## config.mk

```make
export PLATFORM = asap7
export DESIGN_NAME = ha_array_accum_8x8
export DESIGN_NICKNAME = d
export VERILOG_FILES = /design/src/rtl/ha_array_accum_8x8.sv
export SDC_FILE = /design/constraint.sdc
export NUM_CORES = 1
export LEC_CHECK = 0
export ABC_AREA = 1
export ABC_CLOCK_PERIOD_IN_PS = 1310
export BUFFER_PORTS_ARGS = -buffer_cell BUFx2_ASAP7_75t_R
export CAP_MARGIN = 10
export CORE_MARGIN = 1
export CORE_UTILIZATION = 42
export CORNER = BC
export DETAILED_ROUTE_END_ITERATION = 6
export PLACE_DENSITY = 0.6
export SYNTH_ARGS = -nofsm -noshare
export SYNTH_HDL_FRONTEND = slang
export SYNTH_SLANG_ARGS = --single-unit
```

## constraint.sdc

```tcl
# times in ps, capacitances in fF
create_clock -name clk -period 1310 [get_ports clk]
set_clock_uncertainty 10 [all_clocks]
set_input_delay 131 -clock clk [delete_from_list [all_inputs] [get_ports clk]]
set_output_delay 131 -clock clk [all_outputs]
set_load 0.5 [all_outputs]
```

## src/rtl/ha_array_accum_8x8.sv

```systemverilog
// Sequential accumulator for four half-adder array rows (8x8 multiplier partial products).
// Optional overflow flag output enabled by defining HA_ACCUM_OVF_EN.
module ha_array_accum_8x8 (
    input  logic        clk,
    input  logic        rst,
    input  logic [6:0]  ha_array_0_b,
    input  logic [6:0]  ha_array_1_b,
    input  logic [6:0]  ha_array_2_b,
    input  logic [6:0]  ha_array_3_b,
    input  logic [8:0]  ha_array_0_t,
    input  logic [8:0]  ha_array_1_t,
    input  logic [8:0]  ha_array_2_t,
    input  logic [8:0]  ha_array_3_t,
    input  logic        in_valid,
    output logic        in_ready,
    output logic [15:0] product,
    output logic        out_valid,
`ifdef HA_ACCUM_OVF_EN
    output logic        ovf,
`endif
    input  logic        out_ready
);

    localparam int ACC_W = 17;

    typedef enum logic [1:0] {IDLE, ACC, OUT} state_t;

    state_t              state;
    state_t              state_next;
    logic [3:0][8:0]     t_row;
    logic [3:0][6:0]     b_row;
    logic [1:0]          cnt;
    logic [ACC_W-1:0]    acc;
    logic [ACC_W-1:0]    term;

    // Row value t + (b << 2), placed at its array weight 2^(2k).
    function automatic logic [ACC_W-1:0] shifted_row(input logic [8:0] t,
                                                     input logic [6:0] b,
                                                     input logic [1:0] k);
        logic [9:0] r;
        r = {1'b0, t} + {1'b0, b, 2'b00};
        return {7'b0, r} << {k, 1'b0};
    endfunction

    // Row capture happens only on the accepting edge; no reset needed on data.
    always_ff @(posedge clk) begin
        if (state == IDLE && in_valid) begin
            t_row <= {ha_array_3_t, ha_array_2_t, ha_array_1_t, ha_array_0_t};
            b_row <= {ha_array_3_b, ha_array_2_b, ha_array_1_b, ha_array_0_b};
        end
    end

    always_comb begin
        term = shifted_row(t_row[cnt], b_row[cnt], cnt);
    end

    always_ff @(posedge clk or posedge rst) begin
        if (rst) begin
            state <= IDLE;
            cnt   <= 2'd0;
            acc   <= '0;
        end else begin
            state <= state_next;
            case (state)
                IDLE: begin
                    if (in_valid) begin
                        acc <= '0;
                        cnt <= 2'd0;
                    end
                end
                ACC: begin
                    acc <= acc + term;
                    cnt <= cnt + 2'd1;
                end
                default: ;
            endcase
        end
    end

    always_comb begin
        state_next = state;
        case (state)
            IDLE:    if (in_valid)     state_next = ACC;
            ACC:     if (cnt == 2'd3)  state_next = OUT;
            OUT:     if (out_ready)    state_next = IDLE;
            default:                   state_next = IDLE;
        endcase
    end

    assign in_ready  = (state == IDLE);
    assign out_valid = (state == OUT);
    assign product   = acc[15:0];
`ifdef HA_ACCUM_OVF_EN
    assign ovf       = acc[16];
`endif

endmodule

```

After elaboration in Yosys (flattened, before gate mapping)
Cells that the tools add are included.
- flip-flop bits (word level): 85
- input port bits: 68
- output and inout bits: 18
- add/subtract/negate cells: 3
- $lt $le $gt $ge: 1
- equal/unequal tests: 6
- shift-type cells: 1
- multiplexer cells: 12
- reductions and logical operators: 5
- operator list (cell ; number):
    17-bit one-hot mux with 2 select lines ; 1
    9-bit binary-select mux with 2-bit select ; 1
    17-bit adder ; 1
    17-bit 2-to-1 mux ; 1
    10-bit by 3-bit left shift with 17-bit output ; 1
    7-bit binary-select mux with 2-bit select ; 1
    9-bit by 9-bit adder with 10-bit output ; 1
    9-bit 2-to-1 mux ; 1
    2-bit 2-to-1 mux ; 4
    7-bit 2-to-1 mux ; 1
    2-bit one-hot mux with 3 select lines ; 1
    2-bit == test, second input constant ; 2
    2-bit inequality test, second input constant ; 2
    2-bit one-hot mux with 2 select lines ; 1
    2-bit by 3-bit < comparator with 1-bit output, second input constant ; 1
    3-bit AND reduction ; 1
    2-bit by 1-bit adder with 2-bit output, second input constant ; 1
    2-bit by 1-bit == test with 1-bit output, second input constant ; 1
    2-bit logical NOT ; 1
    2-bit by 1-bit inequality test with 1-bit output, second input constant ; 1
    2-bit AND reduction ; 1
    2-bit nonzero test ; 1
    1-bit logical AND ; 1

Longest topological paths before layout
Gate-level depths: netlist of run 1.
- word-level depth: 6
- depth in mapped cells: 25
- depth with buffers taken out: 23

Worst setup path after synthesis of run 1
Ideal clock, no wire load.
- path kind: register to register
- start: register cnt[1]
- end: register acc[10]
- setup time: 14.8 ps
- arrival: 420.3 ps
- data required time: 1285.2 ps
- setup slack: 865.0 ps
- cell stages (with the launch flop): 19
- buffers on the path: 4
- clock period less this slack: 445.0 ps
- cell sequence: DFFASRHQNx1 BUFx6f INVx6 BUFx3 BUFx3 BUFx2 OR4x1 FAx1 INVx1 FAx1 FAx1 FAx1 FAx1 OAI21x1 AOI21x1 OAI21x1 NAND2x1 XOR2x2 AO21x1
- longest elaborated chain between the ends: 6
- elaborated cells on any way between the ends: 8
- classes of those cells: add/sub: 2; shift: 1; mux: 5
- ends and longest elaborated chain (item ; line ; RTL):
    from (decl) ; 32 ; logic [1:0] cnt;
    from (signal assigned) ; 73 ; cnt <= cnt + 2'd1;
    9-bit binary-select mux with 2-bit select or 7-bit binary-select mux with 2-bit select (tied branches) ; 54 ; term = shifted_row(t_row[cnt], b_row[cnt], cnt);
    9-bit 2-to-1 mux (implied by the code) or 7-bit 2-to-1 mux (tied branches) ; 54 ;
    9-bit by 9-bit adder with 10-bit output ; 41 ; r = {1'b0, t} + {1'b0, b, 2'b00};
    10-bit by 3-bit left shift with 17-bit output * ; 42 ; return {7'b0, r} << {k, 1'b0};
    17-bit adder * ; 72 ; acc <= acc + term;
    17-bit one-hot mux with 2 select lines * ; 64 ; case (state)
    to (signal assigned) ; 72 ;
    to (decl) ; 33 ; logic [ACC_W-1:0] acc;
Every way passes the cells marked *; elsewhere a longest branch is shown, timed or not. The select of a mux whose other input is x is not followed.
A chain may end at the register's enable or synchronous reset.

Final worst setup path of run 1
- start: register cnt[0]
- end: register acc[10]
The elaborated chain is that of the path after synthesis.

==> metrics.txt, run 1 <==
root cell of the clock tree=BUFx4; Post-synth ARST share=23.81%; Clock Tree Buf Depth=2; # hold bufs at CTS=0; starting DRC count in detailed routing=138; cell area after synthesis=roughly 90 um^2; unrepaired setup endpoints after global routing=false; Layout area overhead=9.215%; largest cells by area after synthesis=DFFHQNx1 (20%), NOR2x1 (15%), OAI21x1 (9.3%); Seq cells post-synth=84; num rows=54; slew margin rel.=about 45%; crit-path max cell delay=between 50 and 60 ps; All-Layer GR Usage=around 7.7%; Syn Inst Count=approximately 770; pin count of the biggest net entering global routing=73; post-detailed-route wirelength per cell=1.795 um; CP required=1337 ps; routed vias=6110; FMAX=approximately 1800 MHz; most used cell along the critical path=FAx1; Ports=86; Clock transition at path regs=20 ps; slew at the pin closest to its max-slew limit=177.3 ps; Die Ht=approximately 17 um; most instantiated cells after synthesis=NOR2x1 (161), INVx1 (82), NAND2x1 (79), OAI21x1 (74), AO21x1 (72); CP Buf/Inv Count=2; drt first pass iters=2; ant diodes=0; Via density=roughly 6.4; pre-CTS setup slack=approximately 780 ps; clock tree sinks=84; Post-CTS Setup Inserts=0; slowest CP cell=FAx1; worst skew pair latency=49 ps; min Tclk post-route=549.0 ps; CTS tree=done; cell with the most instances after synthesis=NOR2x1; final hold violation count=0; CP Data Arrival Time=576 ps; top cell type's share of synthesized area=20.13%; antenna viol nets, final=0; die area=284.2 um^2; crit path max fanout=63; ratio of final minimum period to clock period=a little over two fifths; core area=215.7 um^2; Crit Path Class=reg -> reg; # DRC=0; post-route setup slack=761.0 ps; first-pass GRT wire length=about 2.8 mm; Num CTS Buffers=9; Final Wtd Congestion=0.5542; Netlist cell types=39; status=finished clean; post-synth top area cell=DFFHQNx1; CTS H-tree depth=3; final setup TNS=0 ps; Ys Warns=1; Hold/Removal Path Class=reg -> reg; endpoint class of the critical path=flip-flop; fillers=1175; max_cap viols=0; final net count=922; vias in the first global route=just under 6000; post-cts gate resize count=0; post-DP HPWL=1.341 mm; startpoint types=flip-flop; port buffer count=85; Initial Util=between 40% and 50%; cells along the critical path=BUFx6f -> INVx11 -> NOR2x1 -> OAI21x1 -> NAND2x1 -> FAx1 -> AO21x1 -> NOR2x1 -> FAx1 -> FAx1 -> FAx1 -> OAI21x1 -> AOI21x1 -> OAI21x1 -> NAND2x1 -> XOR2x2 -> AO21x1; Final setup viols=0; Overflow after GRT=0; sequential share of the synthesized area=28.31%; syn avg cell area=roughly 0.12 um^2; Final Util=46.94%; max-slew violations=0; Final Routed Wirelength=about 1.7 mm; layout cell share with drive strength beyond 1=between 20% and 30%; die width=16.86 um; largest delay contributor family on the critical path=adder cells; ys flop type=DFFHQNx1
worst register-to-register path: stages, from the launching register on:
cell and delay (ps):
DFFASRHQNx1 44, BUFx6f 35, INVx11 89, NOR2x1 24, OAI21x1 12, NAND2x1 18, FAx1 58, AO21x1 30
NOR2x1 16, FAx1 23, FAx1 46, FAx1 37, OAI21x1 18, AOI21x1 12, OAI21x1 12, NAND2x1 14
XOR2x2 26, AO21x1 13
layout by cell type (no fill, tap or decap), drive strengths merged, types with 6 or more instances in the layout:
cell / synthesis / layout
AND2: 13 / 13
AO21: 72 / 72
AO32: 11 / 11
AOI21: 52 / 52
BUF: 36 / 100
DFFASRHQN: 20 / 20
DFFHQN: 64 / 64
FA: 6 / 6
INV: 89 / 93
NAND2: 92 / 92
NAND3: 13 / 13
NOR2: 173 / 173
NOR3: 7 / 7
OAI21: 74 / 74
OR2: 10 / 10
TIEHI: 1 / 20
XOR2: 18 / 18
flip-flops by register name, summed over array words and instances (netlist names):
name / flops
acc: 16
b_row: 28
cnt: 2
t_row: 36
state: 2
final cells by class:
type                       instances  area [um^2]  share of cell area, %
inverter                          89        4.184                  4.132
tie                               20       0.8748                 0.8639
sequential                        84        26.24                  25.92
timing repair buffer              88        6.517                  6.436
multi-input combinational        556        58.38                  57.65
clock buffer                      12        1.545                  1.526
clock inverter                     4       0.3645                 0.3600
tap                              108        3.149                  3.110
path summary, 6_finish.rpt:
path,startpoint,end,slack (ps),cells past startpoint
max in group asynchronous,rst,cnt[1],1168,2
setup reg to reg,cnt[0],acc[10],761,17
hold / removal,t_row[9],t_row[9],39,2
hold reg to reg,t_row[9],t_row[9],39,2
setup / recovery,cnt[0],acc[10],761,17
min in group asynchronous,rst,acc[7],100,2
stage by stage:
step           hold WS [ps]  instance area, um^2  std cells
2_1_floorplan         37.00                93.55        785
3_3_place_gp          38.78                99.35        945
3_5_place_dp          38.79                99.35        945
4_1_cts               39.05                101.3        961
5_1_grt               41.69                101.3        961
6_report              39.18                101.3        961
cell families (layout without fill, tap and decap cells):
family / after synthesis / in the layout / share of synthesized area, %
buf+inv: 125 / 193 / 8.806
other cells: 1 / 20 / 0.04718
simple gates: 313 / 313 / 32.98
xor+xnor: 20 / 20 / 3.475
flops: 84 / 84 / 28.31
compound gates: 217 / 217 / 25.07
fa+ha+maj: 6 / 6 / 1.321
layer usage:
layer	vias up	track usage [%]	wire, um
M2	3298	18.96	781
M1	2577	-	-
M5	0	1.980	51
M6	0	0	0
M3	184	14.19	792
M7	-	0	0
M4	51	2.327	98
Power of run 1 is left out: the tool's default activity adds up to more than one toggle a clock period on the data nets, which glitch-free logic cannot reach.
==> run 2, diff against run 1 <==
--- a/config.mk
+++ b/config.mk
@@ -6,7 +6,7 @@
 export NUM_CORES = 1
 export LEC_CHECK = 0
 export ABC_AREA = 1
-export ABC_CLOCK_PERIOD_IN_PS = 1310
+export ABC_CLOCK_PERIOD_IN_PS = 526
 export BUFFER_PORTS_ARGS = -buffer_cell BUFx2_ASAP7_75t_R
 export CAP_MARGIN = 10
 export CORE_MARGIN = 1
==> constraint.sdc (replaced) <==
# times in ps, capacitances in fF
create_clock -name clk -period 526 [get_ports clk]
set_clock_uncertainty 10 [all_clocks]
set_input_delay 52.6 -clock clk [delete_from_list [all_inputs] [get_ports clk]]
set_output_delay 52.6 -clock clk [all_outputs]
set_load 0.5 [all_outputs]
==> run 2 against run 1 <==
Against the previous run: cell count grew 0.62%; hold slack worse by 36 ps; final area up 1.2%; sequential share of layout area down 0.31 points; utilization rose by 0.57 points; first-iteration DRC count down 14%; worst setup slack got worse by 720 ps; count of clock-buffer cells in the layout unchanged; register-to-register slack got worse by 720 ps; critical path type unchanged.
==> metrics.txt, run 2 (synthesized netlist as in run 1, its figures left out) <==
vias in the first global route=5993 (+2.9%); routed vias=6130 (+0.33%); post-detailed-route wirelength per cell=1.804 um (+0.47%); unrepaired setup endpoints after global routing=false; Largest register FFs=36 (unchanged); hold_sp=ha_array_3_t[4]; Hold/Removal Path Class=in -> reg; die width=16.86 um (unchanged); Worst R2R Start=cnt[0]; antenna viol nets, final=0 (unchanged); Final Routed Wirelength=1.744 mm (+1.1%); crit path max fanout=22 (-65%); Die Ht=16.86 um (unchanged); status=finished clean; Largest regs=t_row: 36 flops, b_row: 28 flops, acc: 16 flops; ant diodes=0 (unchanged); FMAX=2047 MHz (+12%); startpoint types=flip-flop; Final Wtd Congestion=0.5638 (+1.7%); # DRC=0 (unchanged); most common cell after layout, fill and taps aside=NOR2x1; final hold violation count=0 (unchanged); max_cap viols=0 (unchanged); first-pass GRT wire length=2.901 mm (+2.5%); fillers=1237 (+5.3%); min Tclk post-route=488.6 ps (-60.39 ps); most frequent cells in the layout=NOR2x1 (161), BUFx2 (86), INVx1 (82); Initial Util=42.98% (unchanged); slew margin rel.=18.09% (-27 points); Crit Path Class=reg -> reg; flop2flop setup slack=37 ps (-724 ps); port buffer count=85 (unchanged); clock tree sinks=84 (unchanged); Final setup viols=0 (unchanged); Num CTS Buffers=9 (unchanged); die area=284.2 um^2 (unchanged); endpoint class of the critical path=flip-flop; drt first pass iters=2 (unchanged); Clock transition at path regs=25 ps (+5 ps); final setup TNS=0 ps (unchanged); core area=215.7 um^2 (unchanged); CTS tree=done; root cell of the clock tree=BUFx4; post-cts gate resize count=0 (unchanged); Layout area overhead=10.54%; Clock Tree Buf Depth=2 (unchanged); Overflow after GRT=0 (unchanged); ratio of final minimum period to clock period=92.89% (+51 points); max-slew violations=0 (unchanged); starting DRC count in detailed routing=118 (-14%); Via density=6.339 (-0.30%); CTS H-tree depth=3 (unchanged); CP Data Arrival Time=516 ps (-60 ps); layout cell share with drive strength beyond 1=22.35% (+0.55 points); final net count=928 (+0.65%); CP required=553 ps (-784 ps); Ports=86 (unchanged); num rows=54 (unchanged); Most flops, register=t_row; All-Layer GR Usage=7.886% (+0.23 points); pin count of the biggest net entering global routing=87 (+19%); CP startpoint=cnt[0]; slew at the pin closest to its max-slew limit=262.1 ps (+84.85 ps); post-DP HPWL=1.382 mm (+3.0%); worst skew pair latency=50 ps (about the same)
## run 2: path summary, 6_finish.rpt
| path | to | depth (start not counted) |
|---|---|---|
| setup reg to reg | acc[10] | 17 |
| max in group asynchronous | cnt[1] | 2 |
| hold / removal | t_row[31] | 2 |
| setup / recovery | acc[10] | 17 |
| hold reg to reg | t_row[27] | 2 |
| min in group asynchronous | acc[7] | 2 |
## run 2: repair_timing
item	4_1_cts	5_1_grt
hold buffers	0	1
endpoints found under the hold margin	0	1
setup buffers	0	0
## run 2: area by class of cell
cell class | count | area (um^2) | area share, %
clock buffers | 12 | 1.895 | 1.849
tie cells | 20 | 0.8748 | 0.8536
inverters | 89 | 4.184 | 4.083
well taps | 108 | 3.149 | 3.073
clock inverters | 4 | 0.6124 | 0.5975
flip-flops and latches | 84 | 26.24 | 25.61
multi-input cells | 556 | 58.38 | 56.96
repair buffers | 94 | 7.144 | 6.971
## run 2: worst max-delay path, cell delays in order, from the launching register on
cell	delay (ps)
DFFASRHQNx1	47
BUFx6f	24
BUFx3	32
NOR2x1	18
OAI21x1	13
NAND2x1	16
FAx1	56
AO21x1	29
NOR2x1	15
FAx1	22
FAx1	46
FAx1	36
OAI21x1	19
AOI21x1	12
OAI21x1	12
NAND2x1	14
XOR2x2	27
AO21x1	13
## run 2: metrics by stage
| step | utilization (%) | instances | hold WS [ps] | setup slack, ps | cell area [um^2] |
|---|---|---|---|---|---|
| floorplan | - | 785 | 37.00 | 80.96 | 93.55 |
| global placement | 46.31 | 950 | 39.26 | 44.58 | 99.90 |
| detailed placement | 46.31 | 950 | 39.14 | 41.19 | 99.90 |
| CTS | 47.47 | 966 | 1.370 | 39.02 | 102.4 |
| global route | 47.51 | 967 | 0.1277 | 18.86 | 102.5 |
| finish | 47.51 | 967 | 2.747 | 37.38 | 102.5 |
## run 2: metal layers
layer	track usage (%)	vias to the layer above	share of wire, %	routed length (um)
M7	0	-	0	0
M2	19.35	3280	46	796
M5	2.109	0	3.0	53
M3	14.86	208	46	799
M6	0	0	0	0
M4	2.147	54	5.4	95
M1	-	2588	-	-
Power of run 2 is left out for the same reason.
